===== src/rtl/ceu_div_pkg.sv =====
// Shared types and the round-robin pick helper for the CEU divider arbiter.
package ceu_div_pkg;

    localparam int unsigned DBL_WIDTH = 64;
    localparam int unsigned MAX_REQ   = 8;
    localparam int unsigned PICK_W    = 3;

    typedef logic [63:0] dbl_t;

    typedef enum logic [1:0] {
        RUN     = 2'd0,
        DRAIN   = 2'd1,
        DRAINED = 2'd2
    } arb_state_e;

    // First set bit of req at or after ptr, wrapping modulo n; 0 when req is empty.
    function automatic logic [PICK_W-1:0] rr_pick(input logic [MAX_REQ-1:0] req,
                                                  input logic [PICK_W-1:0]  ptr,
                                                  input int unsigned        n);
        logic [PICK_W-1:0] pick;
        logic              found;
        int unsigned       idx;
        pick  = '0;
        found = 1'b0;
        for (int unsigned k = 0; k < MAX_REQ; k++) begin
            idx = (32'(ptr) + k) % n;
            if (!found && (k < n) && req[PICK_W'(idx)]) begin
                pick  = PICK_W'(idx);
                found = 1'b1;
            end
        end
        return pick;
    endfunction

endpackage


===== src/rtl/ceu_div_arbiter_tag_fifo.sv =====
// In-order requester tag FIFO tracking divides outstanding in the shared divider.
module ceu_tag_fifo #(
    parameter int unsigned WIDTH = 2,
    parameter int unsigned DEPTH = 32
) (
    input  logic                         clk,
    input  logic                         rst_n,
    input  logic                         push_i,
    input  logic [WIDTH-1:0]             data_i,
    input  logic                         pop_i,
    output logic [WIDTH-1:0]             rd_data_c,
    output logic                         empty_o,
    output logic                         full_o,
    output logic [$clog2(DEPTH+1)-1:0]   count_o
);
    localparam int unsigned AW = (DEPTH > 1) ? $clog2(DEPTH) : 1;
    localparam int unsigned CW = $clog2(DEPTH + 1);

    logic [WIDTH-1:0] mem_q [DEPTH];
    logic [AW-1:0]    wr_q, wr_d, rd_q, rd_d;
    logic [CW-1:0]    count_q, count_d;
    logic             empty_q, full_q, push_ok, pop_ok;

    function automatic logic [AW-1:0] nxt(input logic [AW-1:0] p);
        return (p == AW'(DEPTH - 1)) ? '0 : p + 1'b1;
    endfunction

    // A push into a full FIFO is accepted only when a pop frees the head slot.
    always_comb begin
        pop_ok  = pop_i && !empty_q;
        push_ok = push_i && (!full_q || pop_ok);
        wr_d    = push_ok ? nxt(wr_q) : wr_q;
        rd_d    = pop_ok ? nxt(rd_q) : rd_q;
        count_d = count_q + CW'(push_ok) - CW'(pop_ok);
    end

    always_ff @(posedge clk) begin
        if (push_ok) mem_q[wr_q] <= data_i;
    end

    always_ff @(posedge clk or negedge rst_n) begin
        if (!rst_n) begin
            wr_q    <= '0;
            rd_q    <= '0;
            count_q <= '0;
            empty_q <= 1'b1;
            full_q  <= 1'b0;
        end else begin
            wr_q    <= wr_d;
            rd_q    <= rd_d;
            count_q <= count_d;
            empty_q <= (count_d == '0);
            full_q  <= (count_d == CW'(DEPTH));
        end
    end

    assign rd_data_c = mem_q[rd_q];
    assign empty_o   = empty_q;
    assign full_o    = full_q;
    assign count_o   = count_q;

endmodule


===== src/rtl/ceu_div_arbiter.sv =====
// Round-robin arbiter sharing one pipelined FP64 divider across CEU requesters.
// Optional statistics counters are enabled with CEU_DIV_ARB_STATS_EN.
module ceu_div_arbiter #(
    parameter int unsigned NUM_REQ      = 4,
    parameter int unsigned DBL_WIDTH    = ceu_div_pkg::DBL_WIDTH,
    parameter int unsigned MAX_INFLIGHT = 32
) (
    input  logic                           clk,
    input  logic                           rst_n,
    input  logic [NUM_REQ-1:0]             req_valid,
    output logic [NUM_REQ-1:0]             req_ready,
    input  logic [NUM_REQ*DBL_WIDTH-1:0]   req_num,
    input  logic [NUM_REQ*DBL_WIDTH-1:0]   req_den,
    output logic [NUM_REQ-1:0]             resp_valid,
    output logic [DBL_WIDTH-1:0]           resp_quot,
    output logic                           div_valid,
    output logic [DBL_WIDTH-1:0]           div_numerator,
    output logic [DBL_WIDTH-1:0]           div_denominator,
    input  logic                           div_finish,
    input  logic [DBL_WIDTH-1:0]           div_quotient,
    input  logic                           drain_req,
    output logic                           drain_done,
    output logic                           busy,
    output logic                           err_orphan
`ifdef CEU_DIV_ARB_STATS_EN
    ,
    output logic [31:0]                    stat_issued,
    output logic [31:0]                    stat_full_stall,
    output logic [$clog2(MAX_INFLIGHT+1)-1:0] stat_max_inflight
`endif
);
    import ceu_div_pkg::*;

    localparam int unsigned ID_W  = (NUM_REQ > 1) ? $clog2(NUM_REQ) : 1;
    localparam int unsigned CNT_W = $clog2(MAX_INFLIGHT + 1);

    arb_state_e             state_q, state_d;
    logic [ID_W-1:0]        ptr_q, ptr_d, pick, pop_tag;
    logic [NUM_REQ-1:0]     resp_valid_q, resp_valid_d;
    logic [DBL_WIDTH-1:0]   resp_quot_q, resp_quot_d;
    logic [DBL_WIDTH-1:0]   num_q, num_d, den_q, den_d;
    logic                   div_valid_q, drain_done_q, busy_q, err_orphan_q, err_orphan_d;
    logic                   grant, pop, orphan, fifo_empty, fifo_full;
    logic [CNT_W-1:0]       inflight, inflight_d;

    ceu_tag_fifo #(
        .WIDTH (ID_W),
        .DEPTH (MAX_INFLIGHT)
    ) u_tag_fifo (
        .clk       (clk),
        .rst_n     (rst_n),
        .push_i    (grant),
        .data_i    (pick),
        .pop_i     (pop),
        .rd_data_c (pop_tag),
        .empty_o   (fifo_empty),
        .full_o    (fifo_full),
        .count_o   (inflight)
    );

    // Grant, issue, return and drain-FSM next state; rst_n gates the combinational grant.
    always_comb begin
        pop          = div_finish && !fifo_empty;
        orphan       = div_finish && fifo_empty;
        pick         = ID_W'(rr_pick(MAX_REQ'(req_valid), PICK_W'(ptr_q), NUM_REQ));
        grant        = rst_n && (state_q == RUN) && (|req_valid) && (!fifo_full || pop);
        req_ready    = '0;
        ptr_d        = ptr_q;
        num_d        = num_q;
        den_d        = den_q;
        resp_valid_d = '0;
        resp_quot_d  = resp_quot_q;
        err_orphan_d = err_orphan_q | orphan;
        inflight_d   = inflight + CNT_W'(grant) - CNT_W'(pop);
        state_d      = state_q;

        if (grant) begin
            req_ready[pick] = 1'b1;
            ptr_d = (pick == ID_W'(NUM_REQ - 1)) ? '0 : pick + 1'b1;
            num_d = req_num[pick*DBL_WIDTH +: DBL_WIDTH];
            den_d = req_den[pick*DBL_WIDTH +: DBL_WIDTH];
        end
        if (pop) begin
            resp_valid_d[pop_tag] = 1'b1;
            resp_quot_d           = div_quotient;
        end

        case (state_q)
            RUN:     if (drain_req) state_d = DRAIN;
            DRAIN: begin
                if (!drain_req)               state_d = RUN;
                else if (inflight_d == '0)    state_d = DRAINED;
            end
            DRAINED: if (!drain_req) state_d = RUN;
            default: state_d = RUN;
        endcase
    end

    always_ff @(posedge clk or negedge rst_n) begin
        if (!rst_n) begin
            state_q      <= RUN;
            ptr_q        <= '0;
            resp_valid_q <= '0;
            resp_quot_q  <= '0;
            div_valid_q  <= 1'b0;
            num_q        <= '0;
            den_q        <= '0;
            drain_done_q <= 1'b0;
            busy_q       <= 1'b0;
            err_orphan_q <= 1'b0;
        end else begin
            state_q      <= state_d;
            ptr_q        <= ptr_d;
            resp_valid_q <= resp_valid_d;
            resp_quot_q  <= resp_quot_d;
            div_valid_q  <= grant;
            num_q        <= num_d;
            den_q        <= den_d;
            drain_done_q <= (state_d == DRAINED);
            busy_q       <= (inflight_d != '0);
            err_orphan_q <= err_orphan_d;
        end
    end

    assign resp_valid      = resp_valid_q;
    assign resp_quot       = resp_quot_q;
    assign div_valid       = div_valid_q;
    assign div_numerator   = num_q;
    assign div_denominator = den_q;
    assign drain_done      = drain_done_q;
    assign busy            = busy_q;
    assign err_orphan      = err_orphan_q;

`ifdef CEU_DIV_ARB_STATS_EN
    logic [31:0]      issued_q, stall_q;
    logic [CNT_W-1:0] hwm_q;
    logic             full_stall;

    assign full_stall = (state_q == RUN) && (|req_valid) && fifo_full && !pop;

    // Saturating counters; only reset clears them.
    always_ff @(posedge clk or negedge rst_n) begin
        if (!rst_n) begin
            issued_q <= '0;
            stall_q  <= '0;
            hwm_q    <= '0;
        end else begin
            if (grant && (issued_q != '1))     issued_q <= issued_q + 32'd1;
            if (full_stall && (stall_q != '1)) stall_q  <= stall_q + 32'd1;
            if (inflight_d > hwm_q)            hwm_q    <= inflight_d;
        end
    end

    assign stat_issued       = issued_q;
    assign stat_full_stall   = stall_q;
    assign stat_max_inflight = hwm_q;
`endif

endmodule

===== config.mk =====
export PLATFORM = asap7
export DESIGN_NAME = ceu_div_arbiter
export DESIGN_NICKNAME = d
export VERILOG_FILES = /design/src/rtl/ceu_div_pkg.sv /design/src/rtl/ceu_div_arbiter_tag_fifo.sv /design/src/rtl/ceu_div_arbiter.sv
export SDC_FILE = /design/constraint.sdc
export NUM_CORES = 1
export LEC_CHECK = 0
export BUFFER_PORTS_ARGS = -buffer_cell BUFx2_ASAP7_75t_R
export CELL_PAD_IN_SITES_DETAIL_PLACEMENT = 1
export CELL_PAD_IN_SITES_GLOBAL_PLACEMENT = 2
export CORE_UTILIZATION = 28
export CORNER = WC
export DETAILED_ROUTE_END_ITERATION = 10
export PLACE_DENSITY_LB_ADDON = 0.05
export SLEW_MARGIN = 20
export SYNTH_ARGS = -nofsm -noshare
export SYNTH_HDL_FRONTEND = slang
export SYNTH_HIERARCHICAL = 1
export SYNTH_MINIMUM_KEEP_SIZE = 0
export SYNTH_SLANG_ARGS = --single-unit
export TNS_END_PERCENT = 10

===== constraint.sdc =====
# times in ps, capacitances in fF
create_clock -name clk -period 640 [get_ports clk]
set_input_delay 64 -clock clk [delete_from_list [all_inputs] [get_ports clk]]
set_output_delay 64 -clock clk [all_outputs]
set_load 10 [all_outputs]

# Yosys cells after proc, flatten, opt, wreduce, memory -nomap -nowiden
# Memory sizes are Yosys's and may differ from the RTL's.
# Index checks and enable logic that the tools add are counted.
# word_totals
word_cells	99
in_bits	584
regBits	222
mem_count	1
mem_bits_rw	64
# mem_list
name	words	width	read_ports	rd_ports_with_merged_regs	wr	line_no	rtl
u_tag_fifo.mem_q	32	2	1	0	1	ceu_div_arbiter_tag_fifo.sv:19	logic [WIDTH-1:0] mem_q [DEPTH];
# classes
muxes	31
eq_ne	7
shifts	2
reduce_logical	24
addsub	10
n_lt_le_gt_ge	8
n_bitwise	1
# op_table
operator	count
indexed part select 256 x 9 -> 64 bit	2
two-way mux 2 bit	9
less-than comparator 2 x 4 -> 1 bit (second input constant)	4
adder 6 x 1 -> 6 bit	2
logical AND 1 bit	12
logical NOT 6 bit	2
subtractor 6 x 1 -> 6 bit	2
two-way mux 1 bit	11
adder 5 x 1 -> 5 bit (second input constant)	2
equality test 5 bit (second input constant)	2
two-way mux 5 bit	2
binary-select mux 1 bit (select 2 bit)	4
two-way mux 4 bit	2
equality test 2 bit (second input constant)	3
equality test 6 bit (second input constant)	1
less-than comparator 2 x 3 -> 1 bit (second input constant)	2
one-hot mux 2 bit (3 select lines)	1
nonzero test 6 bit	1
logical NOT 1 bit	5
adder 2 x 1 -> 2 bit (second input constant)	2
adder 2 bit (second input constant)	2
demux 1 bit (select 2 bit)	2
greater-or-equal comparator 2 x 1 -> 1 bit (second input constant)	2
OR reduction 4 bit	1
4 further kinds	5

# Longest topological paths before layout
# Gate-level depths: netlist (run 1).
# logic_depth
depth_word	17
ltp_mapped	15
depth_no_buf	12

# Cells and area by module
# The synthesis (run 1) kept the hierarchy.
# modules_own_cells
module	area_per_inst_um2	cells_each	instances
ceu_div_arbiter	199.250	1530	1
ceu_tag_fifo	60.522	463	1

# Worst setup path before layout (run 1)
# OpenSTA, ideal clock, no wires.
# synth_path
path_kind	reg-to-reg
from	reg u_tag_fifo.empty_q, in the netlist u_tag_fifo/empty_o
to	reg u_tag_fifo.empty_q, in the netlist u_tag_fifo/empty_o
arrival_ps	670.0
setup_slack_ps	-66.1
setup_ps	36.1
path_buffers	0
period_less_slack_ps	706.1
stages_incl_launch_ff	12
path_cell_list	DFFASRHQNx1 INVx1 INVx1 NAND2x1 INVx1 NAND2x1 AND3x1 OAI21x1 FAx1 INVx1 AND3x1 AND4x2
# synth_via
elab_chain_len	8
# synth_lines
element	line_no	rtl
start, declared	ceu_div_arbiter_tag_fifo.sv:22	logic empty_q, full_q, push_ok, pop_ok;
start signal, assigned	ceu_div_arbiter_tag_fifo.sv:52	empty_q <= (count_d == '0);
logical NOT 1 bit *	ceu_div_arbiter.sv:63	pop = div_finish && !fifo_empty;
logical AND 1 bit *	ceu_div_arbiter.sv:63	
named net pop	ceu_div_arbiter.sv:43	logic grant, pop, orphan, fifo_empty, fifo_full;
logical OR 1 bit / logical AND 1 bit (equally long branches)	ceu_div_arbiter.sv:66, ceu_div_arbiter_tag_fifo.sv:30	
logical AND 1 bit / logical OR 1 bit (equally long branches)	ceu_div_arbiter.sv:66, ceu_div_arbiter_tag_fifo.sv:31	
logical AND 1 bit	ceu_div_arbiter_tag_fifo.sv:31	push_ok = push_i && (!full_q || pop_ok);
adder 6 x 1 -> 6 bit	ceu_div_arbiter_tag_fifo.sv:34	count_d = count_q + CW'(push_ok) - CW'(pop_ok);
subtractor 6 x 1 -> 6 bit *	ceu_div_arbiter_tag_fifo.sv:34	
named net u_tag_fifo.count_d[1]	ceu_div_arbiter_tag_fifo.sv:21	logic [CW-1:0] count_q, count_d;
logical NOT 6 bit *	ceu_div_arbiter_tag_fifo.sv:52	
# The timed path passes the listed nets; every way through them passes the cells marked *.
# A chain may end at the register's enable or synchronous reset.

# Worst setup path in the final report (run 1)
# layout_path
from	reg u_tag_fifo.full_q, in the netlist u_tag_fifo/full_o
to	reg den_q[11], in the netlist div_denominator[11]
# layout_via
elab_chain_len	3
# layout_lines
element	line_no	rtl
start, declared	ceu_div_arbiter_tag_fifo.sv:22	
start signal, assigned	ceu_div_arbiter_tag_fifo.sv:53	full_q <= (count_d == CW'(DEPTH));
logical NOT 1 bit	ceu_div_arbiter.sv:66	grant = rst_n && (state_q == RUN) && (|req_valid) && (!fifo_full || pop);
logical OR 1 bit	ceu_div_arbiter.sv:66	
logical AND 1 bit	ceu_div_arbiter.sv:66	
end signal, assigned	ceu_div_arbiter.sv:118	den_q <= den_d;
end, declared	ceu_div_arbiter.sv:41	logic [DBL_WIDTH-1:0] num_q, num_d, den_q, den_d;
# No other way between the ends.

==> metrics.csv, run 1 <==
metric,value,unit
Core Area,919,um^2
TritonCTS clock tree,built,
Die Ht,32.5,um
routed len/inst,3.22,um
M3 wire len,4920,um
final cycle utilization of the critical path,0.970,
RR Startpoint,u_tag_fifo/full_o$_DFF_PN0_,
"Setup violations, final",0,
status,finished clean,
Startpoint Class,register,
critical-path maximum fanout,61,
final core area utilization,0.390,
num rows,112,
Clock transition at path regs,24,ps
clk root buf,BUFx8,
worst reg-to-reg setup slack,19,ps
compound-cell area share of the yosys netlist,0.308,
"Avg Cell Area, Syn",0.130,um^2
total iterations of the first detailed-routing run,5,
GPL Wtd Cong,0.596,
clock latency at the later pin of the worst-skew pair,134,ps
ANT cells,0,
asr flop ratio synth,0.775,
"flops & latches, synth",285,
Synth top area share,0.323,
critical path class,reg2reg,
clk_skew,14.2,ps
yosys warns,33,
largest net degree at the start of global routing,94,
largest family of logic cells by synthesized area,compound AO/OA/AOI/OAI gates,
filler instances,6132,
area growth from synthesis to layout,37.9,%
Hold WC Path Type,in2reg,
Adder-Cell Fraction of Synth Area,0.000786,
top cell type by total area after synthesis,DFFASRHQNx1,
Avg Vias per Cell,7.27,
first-pass GRT wire length,15700,um
Critical Path Sink Type,register,
worst slew pin tran,236,ps
vias in the first global route,24100,
PwrDens,7380,mW/mm^2
Rel. slew slack,0.262,
Synth Flop Type,DFFASRHQNx1,
port bufs,787,
Antenna Nets Post-Route,0,
"top cells by area, synth","DFFASRHQNx1 32%, AO21x1 9.3%, AO221x1 7.5%",
"Distinct cells, synth",39,
simple-gate portion of the synthesized area,0.140,
placed instance count,3028,
HP Start,req_num[150],
WP data required,736,ps
FMAX,1610,MHz
CTS buffer count,20,
grt total ovfl,0,
routed wl M4,1580,um
RSZ-0062 raised after global routing,false,
Total Routing Usage GR,0.123,
detailed-placement wirelength estimate,8550,um
Bufs on Longest Clock Path,3,
initial core utilization,0.283,
most frequent cells in the layout,"1283 x BUFx2, 273 x AO21x1, 244 x INVx1",
peak supply drop,2220,uV
hold path endpoint,div_numerator[22]$_DFFE_PN0P_,
# IOs,788,
Total Wirelength,11400,um
Final Critical Period,621,ps
H-tree Lvls,1,
DRC violations left,0,
vias,25700,
Leak,3550,nW
"commonest non-fill, non-tap cell in the layout",BUFx2,
Nets,3825,
initial DRC count,827,
M2 WL,4060,um
Slew Limit Fails,0,
Crit Reg-Reg Endpoint,div_denominator[11]$_DFFE_PN0P_,
"non-filler cells, final",3534,
Max-cap violations,0,
FF-to-FF path depth,9,
hold path cells,3,
share of cells above drive strength 1,0.491,
register area share after synthesis,0.394,
WP data arrival,717,ps
Final Hold Fails,0,
DIE AREA,0.00105,mm^2
Die Width,32.5,um
Syn Inst Count,1993,
cell area after synthesis,260,um^2
clock sinks,285,
XOR/XNOR Fraction of Synth Area,0.00870,
-- area by class of cell --
cell class / count / area, um^2 / area share
clock inverters: 4 / 0.627 / 0.00175
inverters: 252 / 11.3 / 0.0314
tie cells: 221 / 9.67 / 0.0270
well taps: 281 / 8.19 / 0.0229
clock buffers: 31 / 7.39 / 0.0206
repair buffers: 1321 / 99.3 / 0.277
flip-flops and latches: 285 / 102 / 0.286
multi-input cells: 1139 / 119 / 0.333
-- layer usage --
| layer | part of all wire | vias to the layer above | GRT usage |
|---|---|---|---|
| M3 | 0.43 | 1850 | 0.231 |
| M6 | 0 | 0 | 0 |
| M5 | 0.072 | 2 | 0.0473 |
| M7 | 0 | - | 0 |
| M2 | 0.36 | 14100 | 0.265 |
| M4 | 0.14 | 512 | 0.0656 |
| M1 | - | 9259 | - |
-- timing repair --
action / in CTS / in global routing
hold buffers: 449 / 16
resized for setup: 0 / 3
setup buffers: 2 / 0
pin swaps: 1 / 0
setup endpoints to repair: 4 / 33
endpoints found under the hold margin: 247 / 15
-- synth_stat cells (all sizes together), types with 3 or more instances --
cell type	count
BUF	315
AO21	275
INV	252
DFFASRHQN	221
NAND2	163
OA211	144
AO221	134
AO32	131
AND3	101
DFFHQN	64
NOR2	61
AND2	48
XNOR2	13
OA21	12
OR3	11
AND4	7
AND5	5
OR4	5
AOI21	4
AOI221	4
AOI22	4
OAI21	4
OA31	3
OR5	3
-- where the power goes --
group          switching [mW]  total (mW)  internal [mW]  leakage, nW
Clock                   0.163       0.353          0.190          163
Combinational           0.926        1.53          0.600         2630
Sequential              0.120       0.763          0.642          761
-- worst max-delay path: stages, from the launching register on --
cell	delay (ps)
DFFASRHQNx1	104
INVx1	35
OA21x2	42
OR2x6	37
BUFx5	59
BUFx5	106
AO221x1	71
BUFx2	30
AO32x1	34
BUFx2	27
-- state kept, by name, summed over array words and instances (netlist names), 2 cells and up --
signal and cells:
div_denominator 64, div_numerator 64, ptr_q 2, resp_quot 64
resp_valid 4, u_tag_fifo/count_o 6, u_tag_fifo/mem_q 64, u_tag_fifo/rd_q 5
u_tag_fifo/wr_q 5
-- logic make-up (layout without fill, tap and decap cells) --
group | Yosys count | count (layout)
other cells | 2 | 221
simple gates | 408 | 408
xor+xnor | 14 | 14
flops | 285 | 285
compound gates | 716 | 716
fa+ha+maj | 1 | 1
buf+inv | 567 | 1608
-- worst max-delay path by stage --
stage | startpoint | end | slack (ps) | cells past startpoint
floorplan | drain_done$_DFF_PN0_ | u_tag_fifo/empty_o$_DFF_PN1_ | -2 | 13
global placement | req_valid[0] | u_tag_fifo/mem_q[12][1]$_DFFE_PP_ | 11 | 10
detailed placement | req_valid[0] | u_tag_fifo/mem_q[12][1]$_DFFE_PP_ | 9 | 10
CTS | ptr_q[1]$_DFFE_PN0P_ | req_ready[1] | 11 | 5
global route | ptr_q[0]$_DFFE_PN0P_ | req_ready[0] | 5 | 6
finish | u_tag_fifo/full_o$_DFF_PN0_ | div_denominator[11]$_DFFE_PN0P_ | 19 | 9
-- stage by stage --
| stage | hold WS (ps) | power (mW) | TNS, ps | area, um^2 | setup WS, ps |
|---|---|---|---|---|---|
| finish | 8.50 | 2.64 | 0 | 358 | 19.2 |
| CTS | 0.00885 | 2.65 | 0 | 356 | 10.6 |
| global placement | 96.5 | 2.18 | 0 | 314 | 11.2 |
| detailed placement | 97.6 | 2.19 | 0 | 315 | 9.07 |
| floorplan | 21.2 | 1.98 | -3.09 | 270 | -1.61 |
| global route | 0.102 | 2.74 | 0 | 358 | 4.71 |
Power figures use the tool's default switching activity.
==> inputs of run 2 (changes only) <==
--- a/config.mk
+++ b/config.mk
@@ -11,6 +11,7 @@
 export CORE_UTILIZATION = 28
 export CORNER = WC
 export DETAILED_ROUTE_END_ITERATION = 10
+export GPL_TIMING_DRIVEN = 0
 export PLACE_DENSITY_LB_ADDON = 0.05
 export SLEW_MARGIN = 20
 export SYNTH_ARGS = -nofsm -noshare
==> constraint.sdc (replaced) <==
# times in ps, capacitances in fF
create_clock -name clk -period 640 [get_ports clk]
set_input_delay 64 -clock clk [delete_from_list [all_inputs] [get_ports clk]]
set_output_delay 64 -clock clk [all_outputs]
set_load 1 [all_outputs]
==> run 2 against run 1 <==
Global-route usage grew 0.29 points. Critical path depth grew 7. First-iteration DRC count grew 1.3%. Register-to-register slack gained 6 ps. Cell count shrank 2.1%. Clock power grew 3%. Hold slack gained 1.2 ps. Sequential cell count is the same. Die area is the same. Largest cell class unchanged.
==> metrics.csv, run 2 (same netlist as run 1, synthesis figures left out) <==
metric,value,unit,change
area growth from synthesis to layout,37.2,%,was 37.9%
routed len/inst,3.36,um,was 3.22 um
total iterations of the first detailed-routing run,5,,unchanged
clock latency at the later pin of the worst-skew pair,139,ps,was 134 ps
Hold Slack,9.67,ps,was 8.50 ps
ANT cells,0,,unchanged
Core Area,919,um^2,unchanged
initial DRC count,838,,was 827
RR Startpoint,drain_done$_DFF_PN0_,,was u_tag_fifo/full_o$_DFF_PN0_
TritonCTS clock tree,built,,unchanged
Final Critical Period,626,ps,was 621 ps
initial core utilization,0.283,,unchanged
placed instance count,3285,,was 3028
port bufs,787,,unchanged
WP data arrival,726,ps,was 717 ps
worst slew pin tran,126,ps,was 236 ps
final cycle utilization of the critical path,0.978,,was 0.970
RSZ-0062 raised after global routing,true,,was false
"Setup violations, final",0,,unchanged
Critical Path Sink Type,register,,unchanged
DRC violations left,0,,unchanged
Rel. slew slack,0.607,,was 0.262
clock sinks,285,,unchanged
Die Ht,32.5,um,unchanged
Clk pwr share,0.156,,was 0.133
Max-cap violations,0,,unchanged
hold path endpoint,drain_done$_DFF_PN0_,,was div_numerator[22]$_DFFE_PN0P_
"slowest stage delay, CP",112,ps,was 106 ps
Bufs on Longest Clock Path,3,,unchanged
final instance area,356,um^2,was 358 um^2
# IOs,788,,unchanged
internal power,1.48,mW,was 1.43 mW
peak supply drop,2200,uV,was 2220 uV
filler instances,6096,,was 6132
worst reg-to-reg setup slack,25,ps,was 19 ps
Hold WC Path Type,in2reg,,unchanged
HP Start,drain_req,,was req_num[150]
detailed-placement wirelength estimate,9400,um,was 8550 um
hold path cells,4,,was 3
Combinational Power Share,0.525,,was 0.578
Total Wirelength,11600,um,was 11400 um
critical-path maximum fanout,51,,was 61
"CP delay by family, top",simple AND/OR/NAND/NOR gates,,was buffers and inverters
most frequent cells in the layout,"1122 x BUFx2, 275 x AO21x1, 243 x INVx1",,"was 1283 x BUFx2, 273 x AO21x1, 244 x INVx1"
Sw Ratio,0.366,,was 0.457
grt total ovfl,0,,unchanged
GPL Wtd Cong,0.628,,was 0.596
"non-filler cells, final",3460,,was 3534
cell repeated most along the worst path,BUFx24,,
Placed Instance Area,338,um^2,was 315 um^2
share of cells above drive strength 1,0.478,,was 0.491
DIE AREA,0.00105,mm^2,unchanged
num rows,112,,unchanged
largest net degree at the start of global routing,52,,was 94
clk_skew,16.8,ps,was 14.2 ps
WP data required,740,ps,was 736 ps
first-pass GRT wire length,15800,um,was 15700 um
Slew Limit Fails,0,,unchanged
total power,2.34,mW,was 2.64 mW
Total Routing Usage GR,0.126,,was 0.123
PwrDens,6550,mW/mm^2,was 7380 mW/mm^2
vias,25400,,was 25700
Avg Vias per Cell,7.35,,was 7.27
"commonest non-fill, non-tap cell in the layout",BUFx2,,unchanged
Nets,3752,,was 3825
Die Width,32.5,um,unchanged
Crit Reg-Reg Endpoint,u_tag_fifo/full_o$_DFF_PN0_,,was div_denominator[11]$_DFFE_PN0P_
vias in the first global route,23900,,was 24100
Leak,3570,nW,was 3550 nW
status,finished clean,,unchanged
clk root buf,BUFx8,,unchanged
crit path max-delay cell type,FAx1,,was BUFx5
H-tree Lvls,1,,unchanged
FF-to-FF path depth,11,,was 9
Startpoint Class,primary input,,was register
CTS buffer count,20,,unchanged
Levels on crit path,16,,was 9
Antenna Nets Post-Route,0,,unchanged
critical path class,in2reg,,was reg2reg
Clock transition at path regs,23,ps,was 24 ps
WP buf/inv,8,,was 5
CP cell instances,BUFx2 > BUFx8 > BUFx24 > BUFx24 > AND3x4 > NAND2x2 > OR2x6 > BUFx12f > INVx8 > INVx3 > AND2x4 > OAI21x1 > FAx1 > INVx1 > AND3x1 > AND4x2,,was INVx1 > OA21x2 > OR2x6 > BUFx5 > BUFx5 > AO221x1 > BUFx2 > AO32x1 > BUFx2
FMAX,1600,MHz,was 1610 MHz
setup tns final,0,ps,unchanged
Sw Pwr,854,uW,was 1.21 mW
Reg power frac,0.319,,was 0.289
Final Hold Fails,0,,unchanged
==> run 2: power groups by stage <==
| stage | clock, mW | combinational [mW] | sequential, mW |
|---|---|---|---|
| after global placement | 0 | 1.21 | 0.756 |
| after floorplan | 0 | 0.868 | 0.740 |
| final | 0.365 | 1.23 | 0.745 |
| after global routing | 0.385 | 1.29 | 0.754 |
| after CTS | 0.371 | 1.23 | 0.746 |
| after detailed placement | 0 | 1.21 | 0.755 |
==> run 2: worst max path at each step <==
| stage | slack [ps] | endpoint | from |
|---|---|---|---|
| floorplan | -2 | u_tag_fifo/empty_o$_DFF_PN1_ | drain_done$_DFF_PN0_ |
| global placement | -901 | u_tag_fifo/empty_o$_DFF_PN1_ | rst_n |
| detailed placement | -183 | u_tag_fifo/empty_o$_DFF_PN1_ | rst_n |
| CTS | 7 | u_tag_fifo/full_o$_DFF_PN0_ | u_tag_fifo/empty_o$_DFF_PN1_ |
| global route | -4 | u_tag_fifo/full_o$_DFF_PN0_ | drain_done$_DFF_PN0_ |
| finish | 14 | u_tag_fifo/full_o$_DFF_PN0_ | rst_n |
==> run 2: metrics by stage <==
step	utilization	setup WS, ps
2_1_floorplan	-	-1.61
3_5_place_dp	0.367	-183
6_report	0.388	14.1
4_1_cts	0.388	6.53
5_1_grt	0.388	-4.18
3_3_place_gp	0.365	-901
==> run 2: cell type report <==
type	count	area, um^2	share of cell area
Buffer	309	26.5	0.0743
Clock buffer	29	7.48	0.0210
Clock inverter	5	0.977	0.00274
Inverter	252	11.3	0.0317
Multi-Input combinational cell	1139	119	0.335
Sequential cell	285	102	0.287
Tap cell	281	8.19	0.0230
Tie cell	221	9.67	0.0271
Timing Repair Buffer	939	70.4	0.197
==> run 2: what timing repair did <==
action	in CTS	in global routing
pin swaps	5	2
cloned	0	0
endpoints found under the hold margin	117	0
setup buffers	15	1
endpoints found under the setup margin	46	5
hold buffers	131	0
==> run 2: worst register-to-register path, stage by stage (launching register included) <==
cell         delay, ps
DFFASRHQNx1         93
AND3x4              49
NAND2x2             15
OR2x6               42
BUFx12f             31
INVx8               38
AND3x4              61
OAI21x1             21
FAx1               112
INVx1               24
AND3x1              44
AND4x2              52
==> run 2: layer usage <==
layer / global-route usage / vias up / routed length [um]
M1: - / 9111 / -
M2: 0.277 / 13900 / 4230
M3: 0.228 / 1921 / 4830
M4: 0.0652 / 536 / 1620
M5: 0.0548 / 10 / 938
M6: 0 / 2 / 1
M7: 0.00101 / - / 11
==> inputs of run 3 (changes only) <==
--- a/config.mk
+++ b/config.mk
@@ -8,9 +8,10 @@
 export BUFFER_PORTS_ARGS = -buffer_cell BUFx2_ASAP7_75t_R
 export CELL_PAD_IN_SITES_DETAIL_PLACEMENT = 1
 export CELL_PAD_IN_SITES_GLOBAL_PLACEMENT = 2
-export CORE_UTILIZATION = 28
+export CORE_UTILIZATION = 33
 export CORNER = WC
 export DETAILED_ROUTE_END_ITERATION = 10
+export GPL_ROUTABILITY_DRIVEN = 0
 export GPL_TIMING_DRIVEN = 0
 export PLACE_DENSITY_LB_ADDON = 0.05
 export SLEW_MARGIN = 20
==> constraint.sdc (replaced) <==
# times in ps, capacitances in fF
create_clock -name clk -period 810 [get_ports clk]
set_input_delay 81 -clock clk [delete_from_list [all_inputs] [get_ports clk]]
set_output_delay 81 -clock clk [all_outputs]
set_load 1 [all_outputs]
==> run 3 against run 2 <==
Clock power decreased by 23%. Combinational power is 22% lower. Routed wire length decreased by 4.4%. Register-to-register slack gained 14 ps. Cell area shrank 2.0%. Cell count down 2.8%. Sequential cell count unchanged. Die area fell by 14%. Via count down 1.0%. Non-clock buffer count down 75. First-iteration DRC count rose by 1.9%. Critical path type is now reg2reg.
==> metrics.csv, run 3 (same netlist as run 1, synthesis figures left out) <==
metric,value,unit,change
status,finished clean,,unchanged
clk root buf,BUFx8,,unchanged
Startpoint Class,register,,was primary input
vias in the first global route,23500,,was 23900
Final Hold Fails,0,,unchanged
Hold WC Path Type,in2async,,was in2reg
critical-path maximum fanout,10,,was 51
first-pass GRT wire length,15400,um,was 15800 um
clk_skew,12.1,ps,was 16.8 ps
Multi-input gate area,119,um^2,about the same
FF-to-FF path depth,11,,unchanged
# IOs,788,,unchanged
peak supply drop,2130,uV,was 2200 uV
clock latency at the later pin of the worst-skew pair,133,ps,was 139 ps
WP data arrival,875,ps,was 726 ps
grt total ovfl,0,,unchanged
H-tree Lvls,1,,unchanged
filler instances,5461,,was 6096
most frequent cells in the layout,"1049 x BUFx2, 275 x AO21x1, 247 x INVx1",,"was 1122 x BUFx2, 275 x AO21x1, 243 x INVx1"
crit path from,u_tag_fifo/empty_o$_DFF_PN1_,,was rst_n
Hold Slack,7.89,ps,was 9.67 ps
Nets,3677,,was 3752
clock sinks,285,,unchanged
vias,25200,,was 25400
FMAX,1300,MHz,
Placed Instance Area,336,um^2,was 338 um^2
Leak,3470,nW,was 3570 nW
Avg Vias per Cell,7.48,,was 7.35
Antenna Nets Post-Route,0,,unchanged
RSZ-0062 raised after global routing,false,,was true
total iterations of the first detailed-routing run,4,,was 5
Core Area,779,um^2,was 919 um^2
Total Routing Usage GR,0.142,,was 0.126
Bufs on Longest Clock Path,3,,unchanged
ANT cells,0,,unchanged
CTS buffer count,20,,unchanged
detailed-placement wirelength estimate,8990,um,was 9400 um
M3 wire len,4810,um,was 4830 um
Clock transition at path regs,23,ps,about the same
TritonCTS clock tree,built,,unchanged
Die Ht,30.1,um,was 32.5 um
worst slew pin tran,139,ps,was 126 ps
Final Critical Period,771,ps,
M2 WL,3890,um,was 4230 um
Total Wirelength,11100,um,was 11600 um
routed len/inst,3.31,um,was 3.36 um
"commonest non-fill, non-tap cell in the layout",BUFx2,,unchanged
DRC violations left,0,,unchanged
Die Width,30.1,um,was 32.5 um
Rel. slew slack,0.564,,was 0.607
critical path class,reg2reg,,was in2reg
routed wl M4,1600,um,was 1620 um
area growth from synthesis to layout,34.5,%,was 37.2%
share of cells above drive strength 1,0.464,,was 0.478
initial DRC count,854,,was 838
PwrDens,5240,mW/mm^2,was 6550 mW/mm^2
port bufs,787,,unchanged
worst reg-to-reg setup slack,39,ps,was 25 ps
RR Startpoint,u_tag_fifo/empty_o$_DFF_PN1_,,was drain_done$_DFF_PN0_
"Setup violations, final",0,,unchanged
largest net degree at the start of global routing,55,,was 52
final instance area,349,um^2,was 356 um^2
Max-cap violations,0,,unchanged
WP data required,914,ps,was 740 ps
Critical Path Sink Type,register,,unchanged
Seq. cell area,102,um^2,unchanged
num rows,103,,was 112
final cycle utilization of the critical path,0.952,,
Crit Reg-Reg Endpoint,u_tag_fifo/empty_o$_DFF_PN1_,,was u_tag_fifo/full_o$_DFF_PN0_
Slew Limit Fails,0,,unchanged
initial core utilization,0.333,,was 0.283
DIE AREA,903,um^2,was 0.00105 mm^2
-- run 3: routing by layer --
layer / global-route usage / up-vias
M3: 0.267 / 2001
M5: 0.0610 / 12
M1: - / 8963
M2: 0.298 / 13700
M7: 0 / -
M6: 0 / 4
M4: 0.0776 / 489
-- run 3: worst max path at each step --
stage                                              end  cells after the start
after global routing      u_tag_fifo/empty_o$_DFF_PN1_                     11
final                     u_tag_fifo/empty_o$_DFF_PN1_                     11
after CTS                 u_tag_fifo/empty_o$_DFF_PN1_                     13
after global placement    u_tag_fifo/empty_o$_DFF_PN1_                     14
after floorplan           u_tag_fifo/empty_o$_DFF_PN1_                     11
after detailed placement  u_tag_fifo/empty_o$_DFF_PN1_                     15
-- run 3: repair_timing --
item / 4_1_cts / 5_1_grt
endpoints found under the hold margin: 106 / 0
hold buffers: 65 / 0
setup buffers: 1 / 2
setup endpoints to repair: 3 / 2
pin swaps: 1 / 1
-- run 3: worst max-delay path, cell delays in order, from the launching register on --
cell	delay, ps
DFFASRHQNx1	110
INVx1	55
INVx2	55
NAND2x2	65
INVx1	71
NAND2x1	50
AND3x1	62
OAI21x1	25
FAx1	122
INVx1	27
AND3x1	44
AND4x2	53
-- run 3: layout make-up --
cell class              instances  area share
tie cells                     221      0.0277
clock inverters                 6     0.00284
multi-input cells            1139       0.341
well taps                     258      0.0215
flip-flops and latches        285       0.293
repair buffers                859       0.184
inverters                     252      0.0318
clock buffers                  30      0.0213
plain buffers                 314      0.0774
-- run 3: metrics by stage --
step / setup WS [ps] / utilization / total power [mW] / setup TNS, ps / instances
6_report: 39.2 / 0.448 / 1.83 / 0 / 3364
5_1_grt: 5.22 / 0.448 / 1.90 / 0 / 3364
4_1_cts: 9.20 / 0.448 / 1.84 / 0 / 3363
3_5_place_dp: -150 / 0.431 / 1.55 / -1829 / 3261
3_3_place_gp: -877 / 0.429 / 1.54 / -141373 / 3257
2_1_floorplan: 104 / - / 1.27 / 0 / 2212
-- run 3: report_power, final --
part	leakage [nW]	switching (mW)	total, mW	internal [mW]
Sequential	761	0.0818	0.590	0.507
Clock	168	0.127	0.280	0.153
Combinational	2540	0.460	0.961	0.498
Total	3470	0.669	1.83	1.16
